## config.mk

```make
export PLATFORM = ihp-sg13g2
export DESIGN_NAME = quad_decoder
export DESIGN_NICKNAME = d
export VERILOG_FILES = /design/src/rtl/quad_decoder.sv
export SDC_FILE = /design/constraint.sdc
export NUM_CORES = 1
export LEC_CHECK = 0
export BUFFER_PORTS_ARGS = -buffer_cell sg13g2_buf_4
export CAP_MARGIN = 0
export CELL_PAD_IN_SITES_DETAIL_PLACEMENT = 0
export CELL_PAD_IN_SITES_GLOBAL_PLACEMENT = 1
export CORE_MARGIN = 20
export CORE_UTILIZATION = 40
export DETAILED_ROUTE_END_ITERATION = 7
export PLACE_DENSITY = 0.71
export SLEW_MARGIN = 30
export SYNTH_ARGS = -nofsm -noshare
export SYNTH_HDL_FRONTEND = slang
export SYNTH_SLANG_ARGS = --single-unit
```

## constraint.sdc

```tcl
create_clock -name clk -period 1.4 [get_ports clk]
set_input_delay 0.21 -clock clk [delete_from_list [all_inputs] [get_ports clk]]
set_output_delay 0.21 -clock clk [all_outputs]
set_load 0.01 [all_outputs]
```

## src/rtl/quad_decoder.sv

```systemverilog
// Quadrature decoder: synchronises encoder phases A/B, decodes gray-code steps
// into a step strobe, direction bit and wrap-around position count.
module quad_decoder #(
   parameter int SIZE   = 8,
   parameter int SETTLE = 3
) (
   input  logic            clk,
   input  logic            rst,
   input  logic            qa,
   input  logic            qb,
   input  logic            clr,
   output logic            step,
   output logic            dir,
   output logic [SIZE-1:0] cnt,
   output logic            err
);

   localparam int CW = (SETTLE < 2) ? 1 : $clog2(SETTLE + 1);
   localparam logic [CW-1:0] SETTLE_LAST = (SETTLE == 0) ? '0 : CW'(SETTLE - 1);

   typedef enum logic {
      SETTLING,
      RUN
   } state_t;

   typedef enum logic [1:0] {
      EV_NONE,
      EV_UP,
      EV_DOWN,
      EV_ILLEGAL
   } event_t;

   logic            qa_s1, qb_s1;
   logic            qa_s2, qb_s2;
   logic [1:0]      prev;
   logic [1:0]      cur;
   state_t          state_q, state_d;
   logic [CW-1:0]   settle_q, settle_d;
   logic            settle_done;
   event_t          ev;
   logic            step_d;
   logic            dir_d;
   logic [SIZE-1:0] cnt_d;
   logic            err_d;

   // Position of an {a,b} pair along the up sequence 00,10,11,01.
   function automatic logic [1:0] phase_pos(input logic [1:0] ab);
      phase_pos = {ab[0], ab[1] ^ ab[0]};
   endfunction

   // Distance of one around the cycle is a step; distance two means both
   // phases toggled between samples and the direction is unknowable.
   function automatic event_t decode(input logic [1:0] p, input logic [1:0] c);
      logic [1:0] d;
      d = phase_pos(c) - phase_pos(p);
      case (d)
         2'd1:    decode = EV_UP;
         2'd3:    decode = EV_DOWN;
         2'd2:    decode = EV_ILLEGAL;
         default: decode = EV_NONE;
      endcase
   endfunction

   assign cur         = {qa_s2, qb_s2};
   assign ev          = decode(prev, cur);
   assign settle_done = (SETTLE == 0) || (settle_q == SETTLE_LAST);

   always_comb begin
      state_d  = state_q;
      settle_d = settle_q;
      step_d   = 1'b0;
      dir_d    = dir;
      cnt_d    = cnt;
      err_d    = err;
      case (state_q)
         SETTLING: begin
            settle_d = settle_q + CW'(1);
            if (settle_done) begin
               state_d = RUN;
            end
         end
         RUN: begin
            case (ev)
               EV_UP: begin
                  step_d = 1'b1;
                  dir_d  = 1'b1;
                  cnt_d  = cnt + SIZE'(1);
               end
               EV_DOWN: begin
                  step_d = 1'b1;
                  dir_d  = 1'b0;
                  cnt_d  = cnt - SIZE'(1);
               end
               EV_ILLEGAL: begin
                  err_d = 1'b1;
               end
               default: begin
                  step_d = 1'b0;
               end
            endcase
         end
         default: begin
            state_d = SETTLING;
         end
      endcase
      // Clear wins over any same-cycle count or error update, but the
      // step/dir report of that transition is kept.
      if (clr) begin
         cnt_d = '0;
         err_d = 1'b0;
      end
   end

   // Stage boundary: s1 -> s2 -> prev synchroniser chain, then registered outputs.
   always_ff @(posedge clk) begin
      if (rst) begin
         qa_s1    <= 1'b0;
         qb_s1    <= 1'b0;
         qa_s2    <= 1'b0;
         qb_s2    <= 1'b0;
         prev     <= 2'b00;
         state_q  <= SETTLING;
         settle_q <= '0;
         step     <= 1'b0;
         dir      <= 1'b0;
         cnt      <= '0;
         err      <= 1'b0;
      end else begin
         qa_s1    <= qa;
         qb_s1    <= qb;
         qa_s2    <= qa_s1;
         qb_s2    <= qb_s1;
         prev     <= cur;
         state_q  <= state_d;
         settle_q <= settle_d;
         step     <= step_d;
         dir      <= dir_d;
         cnt      <= cnt_d;
         err      <= err_d;
      end
   end

endmodule

```

## ihp-sg13g2_excerpts/config.mk

```make
# Excerpt of ihp-sg13g2/config.mk
# The design's config.mk overrides what is set with ?=.
export DONT_USE_CELLS += \
sg13g2_lgcp_1 \
sg13g2_sighold \
sg13g2_slgcp_1 \
sg13g2_dfrbp_2
export CORE_MARGIN ?= 17.5
export PLACE_DENSITY ?= 0.65
export MIN_ROUTING_LAYER    ?= Metal2
export MAX_ROUTING_LAYER    ?= Metal5
```

## ihp-sg13g2_excerpts/tech.lef

```lef
# Excerpt of ihp-sg13g2/lef/sg13g2_tech.lef
LAYER Metal1
  TYPE ROUTING ;
  DIRECTION HORIZONTAL ;
  PITCH 0.42 ;
  WIDTH 0.16 ;
END Metal1
LAYER Metal2
  TYPE ROUTING ;
  DIRECTION VERTICAL ;
  PITCH 0.48 ;
  WIDTH 0.20 ;
END Metal2
LAYER Metal3
  TYPE ROUTING ;
  DIRECTION HORIZONTAL ;
  PITCH 0.42 ;
  WIDTH 0.20 ;
END Metal3
LAYER Metal4
  TYPE ROUTING ;
  DIRECTION VERTICAL ;
  PITCH 0.48 ;
  WIDTH 0.20 ;
END Metal4
LAYER Metal5
  TYPE ROUTING ;
  DIRECTION HORIZONTAL ;
  PITCH 0.42 ;
  WIDTH 0.20 ;
END Metal5
# Excerpt of ihp-sg13g2/lef/sg13g2_stdcell.lef
SITE CoreSite
  CLASS CORE ;
  SIZE 0.48 BY 3.78 ;
END CoreSite
```

## ihp-sg13g2_excerpts/setRC.tcl

```tcl
# Excerpt of ihp-sg13g2/setRC.tcl
# kohm/um and pF/um, for estimates until the routed wires are extracted.
set_layer_rc -layer Metal2 -resistance 2.53519E-03 -capacitance 1.69121E-04
set_layer_rc -layer Metal3 -resistance 1.54329E-03 -capacitance 1.82832E-04
set_layer_rc -layer Metal4 -resistance 6.31424E-04 -capacitance 1.66454E-04
set_layer_rc -layer Metal5 -resistance 6.84051E-04 -capacitance 8.57431E-05
set_wire_rc -signal -resistance 2.07259E-03 -capacitance 1.73072E-04
set_wire_rc -clock -resistance 2.48603E-03 -capacitance 1.44812E-04
```

## ihp-sg13g2_excerpts/cells.lib

```liberty
/* Parts of the Liberty data used for synthesis and timing (excerpt, values as in the source). It
   holds, for a selection of cell families, the type with the most total area after synthesis. It
   also covers part of the worst setup path after synthesis. Some of that path's arcs have their
   delay table, in full. Where several tables fit an arc's edges, the slowest sets its delay; tables
   that set no delay on this path are left out. Other cells, attributes and tables are omitted. */
/* ihp-sg13g2/lib/sg13g2_stdcell_typ_1p20V_25C.lib */
library (sg13g2_stdcell_typ_1p20V_25C) {
  delay_model : table_lookup;
  capacitive_load_unit (1,pf);
  leakage_power_unit : "1pW";
  time_unit : "1ns";
  voltage_unit : "1V";
  nom_temperature : 25;
  nom_voltage : 1.2;
  operating_conditions (sg13g2_stdcell_typ_1p20V_25C) {
    process : 1;
    temperature : 25;
    voltage : 1.2;
  }
  lu_table_template (TIMING_DELAY_7x7ds1) {
    variable_1 : input_net_transition;
    variable_2 : total_output_net_capacitance;
  }
  cell (sg13g2_a21oi_1) {
    area : 9.072;
    cell_leakage_power : 114.477;
    pin (Y) {
      direction : "output";
      function : "!((A1*A2)+B1)";
    }
    pin (A1) {
      direction : "input";
      capacitance : 0.00301392;
      rise_capacitance : 0.00298592;
      fall_capacitance : 0.00304192;
    }
    pin (A2) {
      direction : "input";
      capacitance : 0.00304949;
      rise_capacitance : 0.00309582;
      fall_capacitance : 0.00300316;
    }
    pin (B1) {
      direction : "input";
      capacitance : 0.00287829;
      rise_capacitance : 0.0029488;
      fall_capacitance : 0.00280779;
    }
  }
  cell (sg13g2_a22oi_1) {
    area : 10.8486;
    pin (Y) {
      direction : "output";
      function : "!((A1*A2)+(B1*B2))";
      timing () {
        related_pin : "B1";
        timing_sense : negative_unate;
        timing_type : combinational;
        when : "(A1 * !A2)";
        cell_fall (TIMING_DELAY_7x7ds1) {
          index_1 ("0.0186, 0.0966, 0.174, 0.3294, 0.6408, 1.263, 2.5074");
          index_2 ("0.001, 0.0234, 0.039, 0.0648, 0.108, 0.18, 0.3");
          values ( \
            "0.0392895, 0.132523, 0.196442, 0.30198, 0.478713, 0.772767, 1.26256", \
            "0.0650739, 0.169775, 0.234439, 0.340291, 0.517098, 0.811561, 1.30114", \
            "0.0807496, 0.201356, 0.269038, 0.376183, 0.553323, 0.847641, 1.33809", \
            "0.101953, 0.253105, 0.329126, 0.443632, 0.624518, 0.919581, 1.40981", \
            "0.129183, 0.333669, 0.427206, 0.559187, 0.756708, 1.06264, 1.55541", \
            "0.164868, 0.452975, 0.575339, 0.742205, 0.976654, 1.3183, 1.8381", \
            "0.213162, 0.613124, 0.787726, 1.0131, 1.31454, 1.73101, 2.32556" \
          );
        }
      }
    }
    pin (A1) {
      direction : "input";
      capacitance : 0.00310361;
      rise_capacitance : 0.00308057;
      fall_capacitance : 0.00312665;
    }
    pin (A2) {
      direction : "input";
      capacitance : 0.00309569;
      rise_capacitance : 0.00314706;
      fall_capacitance : 0.00304433;
    }
    pin (B1) {
      direction : "input";
      capacitance : 0.00303787;
      rise_capacitance : 0.00317505;
      fall_capacitance : 0.0029007;
    }
    pin (B2) {
      direction : "input";
      capacitance : 0.00301539;
      rise_capacitance : 0.00307879;
      fall_capacitance : 0.002952;
    }
  }
  cell (sg13g2_dfrbpq_1) {
    area : 48.9888;
    cell_leakage_power : 510.516;
    pin (Q) {
      direction : "output";
      function : "IQ";
    }
    pin (CLK) {
      direction : "input";
      capacitance : 0.00276968;
      rise_capacitance : 0.00296935;
      fall_capacitance : 0.00253673;
    }
    pin (D) {
      direction : "input";
      capacitance : 0.00141962;
      rise_capacitance : 0.00140953;
      fall_capacitance : 0.00142972;
    }
    pin (RESET_B) {
      direction : "input";
      capacitance : 0.00508666;
      rise_capacitance : 0.00509659;
      fall_capacitance : 0.00507838;
    }
    ff (IQ,IQN) {
      clear : "RESET_B'";
      clocked_on : "CLK";
      next_state : "D";
    }
  }
  cell (sg13g2_or3_1) {
    area : 12.7008;
    cell_leakage_power : 121.923;
    pin (X) {
      direction : "output";
      function : "(A+B+C)";
      timing () {
        related_pin : "C";
        timing_sense : positive_unate;
        timing_type : combinational;
        cell_fall (TIMING_DELAY_7x7ds1) {
          index_1 ("0.0186, 0.0966, 0.174, 0.3294, 0.6408, 1.263, 2.5074");
          index_2 ("0.001, 0.0234, 0.039, 0.0648, 0.108, 0.18, 0.3");
          values ( \
            "0.11264, 0.18736, 0.225768, 0.284654, 0.381402, 0.541525, 0.807811", \
            "0.141305, 0.216676, 0.254781, 0.314059, 0.410709, 0.570823, 0.837259", \
            "0.164365, 0.241043, 0.27962, 0.339115, 0.436031, 0.596188, 0.862563", \
            "0.199386, 0.278259, 0.316905, 0.37684, 0.474305, 0.634851, 0.901166", \
            "0.247848, 0.333104, 0.372336, 0.432446, 0.529649, 0.690653, 0.957826", \
            "0.310212, 0.407046, 0.448191, 0.509213, 0.606431, 0.766258, 1.0334", \
            "0.393843, 0.510343, 0.555991, 0.619816, 0.718433, 0.879112, 1.14576" \
          );
        }
      }
    }
    pin (A) {
      direction : "input";
      capacitance : 0.00259423;
      rise_capacitance : 0.00260481;
      fall_capacitance : 0.00258366;
    }
    pin (B) {
      direction : "input";
      capacitance : 0.00252763;
      rise_capacitance : 0.00256438;
      fall_capacitance : 0.00249088;
    }
    pin (C) {
      direction : "input";
      capacitance : 0.00240308;
      rise_capacitance : 0.00249939;
      fall_capacitance : 0.00230678;
    }
  }
}
```

[Word-level counts from Yosys, hierarchy flattened]
Cells that the tools add are included.
Storage, ports and cells
  flip-flop bits (word level): 20
  input port bits: 5
  output and inout bits: 11
Operators by class
  $add $sub $neg: 4
  equal/unequal tests: 7
  mux-type cells: 6
  bitwise gates (word level): 3
  reductions and logical operators: 6
Operators by type and width (count)
  one-hot mux 8 bit (2 select lines): 1
  equality test 2 bit, second input constant: 5
  adder 8 x 1 -> 8 bit, second input constant: 1
  subtractor 8 x 1 -> 8 bit, second input constant: 1
  one-hot mux 2 bit (3 select lines): 1
  OR reduction 2 bit: 3
  equality test 2 x 1 -> 1 bit, second input constant: 2
  AND reduction 2 bit: 2
  two-way mux 1 bit: 3
  adder 2 x 1 -> 2 bit, second input constant: 1
  one-hot mux 1 bit (2 select lines): 1
  nonzero test 2 bit: 1
  subtractor 2 bit: 1
  bitwise XOR 1 bit: 2
  inverter 1 bit: 1

[Longest topological paths before layout]
  depth after elaboration: 7
  depth in mapped cells: 6
  depth with buffers taken out: 5

[Worst setup path before layout]
Ideal clock, no wire load.
  path kind: flip-flop to flip-flop
  from: reg cnt[0]
  to: reg cnt[6]
  setup time: 0.123 ns
  arrival time: 0.874 ns
  data required time: 1.277 ns
  slack: 0.404 ns
  stages on the path, launching flop included: 6
  buffers on the path: 0
  path through: dfrbpq_1 or3_1 nor4_2 a22oi_1 or3_1 a21oi_1
Between the ends
  cells in the longest elaborated chain, start to end: 2
Ends and longest elaborated chain
  start, declared: line 14  | output logic [SIZE-1:0] cnt,
  start signal, assigned: line 138  | cnt <= cnt_d;
  subtractor 8 x 1 -> 8 bit / adder 8 x 1 -> 8 bit (equally long branches): line 92, 87
  one-hot mux 8 bit (2 select lines) *: line 83  | case (ev)
Mark *: on every way between the ends. The rest lies on a longest branch, timed or not.
A chain may end at the register's enable or synchronous reset.

[Final worst setup path]
  from: reg qa_s2
  to: reg cnt[1]
Between the ends
  cells in the longest elaborated chain, start to end: 7
Ends and longest elaborated chain
  start, declared: line 34  | logic qa_s2, qb_s2;
  start signal, assigned: line 131  | qa_s2 <= qa_s1;
  bitwise XOR 1 bit *: line 48  | phase_pos = {ab[0], ab[1] ^ ab[0]};
  subtractor 2 bit *: line 55  | d = phase_pos(c) - phase_pos(p);
  equality test 2 bit / equality test 2 x 1 -> 1 bit (equally long branches): line 56  | case (d)
  one-hot mux 2 bit (3 select lines) *: line 56
  equality test 2 bit / equality test 2 x 1 -> 1 bit (equally long branches): line 83
  nonzero test 2 bit (no line)
  AND reduction 2 bit (no line)
Marked as above.

[The excerpt's cells in the synthesized netlist]
Cells by type
  dfrbpq_1: count 20, area of all instances 979.8 µm²
  a21oi_1: count 13, area of all instances 117.9 µm²
  or3_1: count 8, area of all instances 101.6 µm²
  a22oi_1: count 4, area of all instances 43.4 µm²
  other types (20): count 55, area of all instances 560.6 µm²
  total: count 100, area of all instances 1803.4 µm²

[Cell delays on the worst setup path before layout]
Ideal clock, no wire load.
Start of the path
  path kind: flip-flop to flip-flop
  launch clock arrival: 0.0000 ns
Arcs
  dfrbpq_1: arc CLK -> Q, transitions rise -> fall, slew at the input 0.0000 ns, load capacitance 0.0329 pF, cell delay 0.2212 ns, output arrival 0.2212 ns
  or3_1: arc A -> X, transitions fall -> fall, slew at the input 0.1069 ns, load capacitance 0.0113 pF, cell delay 0.1971 ns, output arrival 0.4183 ns
  nor4_2: arc C -> Y, transitions fall -> rise, slew at the input 0.0593 ns, load capacitance 0.0092 pF, cell delay 0.1533 ns, output arrival 0.5716 ns
  a22oi_1: arc B1 -> Y, transitions rise -> fall, slew at the input 0.1412 ns, load capacitance 0.0055 pF, cell delay 0.0968 ns, output arrival 0.6684 ns
  or3_1: arc C -> X, transitions fall -> fall, slew at the input 0.0806 ns, load capacitance 0.0030 pF, cell delay 0.1422 ns, output arrival 0.8105 ns
  a21oi_1: arc A2 -> Y, transitions fall -> rise, slew at the input 0.0347 ns, load capacitance 0.0014 pF, cell delay 0.0632 ns, output arrival 0.8737 ns
End of the path
  arrival time: 0.8737 ns
  data required time: 1.2772 ns
  slack: 0.4035 ns

==> results.yml <==
outcome:
  status: "complete, no violations"
timing:
  hold_viol_final: 0
  tns_ns: 0
  final_max_slew_viol_count: 0
  setup_viol: 0
  tightest_slew_ns: 0.209
  clock_skew_ns: 0.00757
  slew_headroom_pct: 91.7
  finalCriticalPeriod_ns: 1.12
  max_freq_mhz: 896
  fin_crit_sh_pct: 79.8
  rsz0062_at_grt: "no"
  fin_ws_ns: 0.283
  drv_fanout: 0
die:
  tap_cells: 0
  dieWidth_um: 107
  rows: 17
  coreArea_sq_um: 4290
  start_util_pct: 42.1
  io_pins: 16
  fp.dieH_um: 107
  dieArea_sq_um: 11500
setup_path:
  required_ns: 1.47
  worstPathArrival_ns: 1.18
  r2r-end: "cnt[1]"
  critPathLaunch: "qa_s2"
  criticalPathCategory: "register to register"
  r2r-start: "qa_s2"
  reg2reg_setup_slack_ns: 0.28
  endpoint: "cnt[1]"
  reg2reg_depth: 6
  end_kind: "register"
  crit_fanout: 8
  start_kind: "register"
clock_tree:
  cts_buffers: 5
  tritoncts: "done"
  cts.clk_slew.worst_paths_ns: 0.06
  clock-sinks: 20
  clock_latency_ns: 0.19
  cts_setup_buffers: 0
  htree_levels: 2
  root_buffer: "buf_2"
  cts_resized: 0
  cts_buffer_depth: 2
  hold_buffers: 0
grt:
  grt_pass1_wl_mm: 4.38
  grt_pass1_vias: 761
  overflow: 0
  grt_antenna_before_repair: 0
  grt_max_degree: 9
  grt_use_total_pct: 3.66
layout:
  multi_input_area_sq_um: 749
  area.sequential_sq_um: 980
  diodes: 0
  final_layout_size_suffix_gt1_share_pct: 17.0
  syn2layout_area_growth_pct: 21.7
  fillers: 251
  layout.nets: 148
power_and_ir_drop:
  p_int_uw: 915
  power_density_nw_per_um2: 496
  combPwrFrac_pct: 7.6
  p_sw_uw: 174
  switching_share_pct: 15.9
  pwr-share-clk_pct: 17.3
  ir_drop_uv: 3550
  leakage_nw: 140
  power_frac_seq_pct: 75.1
drt:
  wl_per_cell_um: 18.4
  metal4WireLength_um: 28
  ant_nets: 0
  wl_metal3_mm: 1.15
  via_per_inst: 5.10
  drtPass1Iterations: 4
  drt-initial-drc-count: 16
  vias: 719
  wl_mm: 2.59
  metal2_length_mm: 1.42
  drcViolationCount: 0
placement:
  dp_hpwl_mm: 1.99
  gp_congestion: 0.486
  portBuffers: 15
  pre_cts_slack_ns: 0.288
synth:
  avgSynthCellArea_sq_um: 18.0
  synth_area_sq_um: 1800
  ys_seq_area_share_pct: 54.3
  synth.distinct_cells: 24
  ys_warn_count: 1
  syn_inst: 100
  synth-seq-cells: 20
min_path:
  hold_path_class: "input port to register"
job:
  cap_violations: 0
-- kinds of logic (layout without fill, tap and decap cells) --
logic type,count (synthesis),count (layout),share of synthesized area [%]
other cells,1,20,0.402
simple gates,38,38,21.0
compound gates,24,24,12.5
xor+xnor,10,10,8.05
buf+inv,7,29,3.72
flops,20,20,54.3
-- through the flow --
step                      cell area (sq um)  hold WS [ns]  utilization, %  cells  power, mW
after global routing                   2200         0.135            51.2    141       1.13
after floorplan                        1940         0.246               -    119      0.893
after detailed placement               2150         0.253            50.1    136      0.914
after CTS                              2200         0.148            51.2    141       1.10
final                                  2200         0.160            51.2    141       1.09
after global placement                 2150         0.247            50.1    136      0.913
-- power by group through the flow --
stage                     Sequential (mW)  Clock, mW  Combinational, mW
final                               0.818      0.188             0.0825
after global routing                0.818      0.222             0.0943
after CTS                           0.817      0.204             0.0829
after detailed placement            0.832          0             0.0823
after global placement              0.831          0             0.0820
after floorplan                     0.829          0             0.0643
-- layout make-up --
class / count / share of cell area, %
clock buffers: 5 / 2.07
multi-input cells: 72 / 34.1
flip-flops and latches: 20 / 44.6
inverters: 4 / 0.992
repair buffers: 20 / 11.6
tie cells: 20 / 6.61
-- layer usage --
metal | track usage [%] | part of all wire [%] | vias to the layer above
Metal3 | 6.04 | 44 | 9
Metal4 | 0 | 1.1 | 0
Metal5 | 0 | 0 | -
Metal1 | - | - | 419
Metal2 | 8.96 | 55 | 291
-- sequential cells by signal, indices dropped and copies added (netlist names) --
signal / flops
cnt: 8
prev: 2
settle_q: 2
dir: 1
err: 1
qa_s1: 1
qa_s2: 1
qb_s1: 1
qb_s2: 1
state_q: 1
step: 1
-- worst max-delay path, stage by stage (launching register included) --
cell and delay (ns):
dfrbpq_1 0.24, xor2_1 0.16, xnor2_1 0.12, nand2_2 0.08, buf_1 0.15, or3_1 0.17
a21oi_1 0.08
-- cell usage after synthesis (all sizes together) --
cell type	count	area share (%)
dfrbpq	20	54
a21oi	13	6.5
nor2	10	4.0
or3	8	5.6
nor2b	7	3.5
o21ai	7	3.5
xnor2	6	4.8
a22oi	4	2.4
inv	4	1.2
xor2	4	3.2
buf	3	2.5
or2	3	1.7
and2	2	1.0
nand2	2	1.0
nor3	2	1.0
and3	1	0.70
nand3	1	0.50
nand3b	1	0.70
nor4	1	1.2
tiehi	1	0.40
-- cells in the final DEF (no fill, tap or decap), drive strengths merged --
cell	synthesis	routed
buf	3	25
dfrbpq	20	20
tiehi	1	20
a21oi	13	13
nor2	10	10
or3	8	8
o21ai	7	7
nor2b	7	7
xnor2	6	6
inv	4	4
xor2	4	4
a22oi	4	4
or2	3	3
nor3	2	2
and2	2	2
nand2	2	2
nand3	1	1
nor4	1	1
and3	1	1
nand3b	1	1
-- how the worst min path moves through the flow --
stage	slack, ns	startpoint	cells after the start	endpoint
4_1_cts	0.15	rst	2	settle_q[1]
3_5_place_dp	0.25	qa_s1	1	qa_s2
2_1_floorplan	0.25	qa_s1	1	qa_s2
6_report	0.16	rst	2	settle_q[1]
3_3_place_gp	0.25	qb_s1	1	qb_s2
5_1_grt	0.14	rst	2	settle_q[1]
No activity file was read; power rests on OpenSTA's default activity.
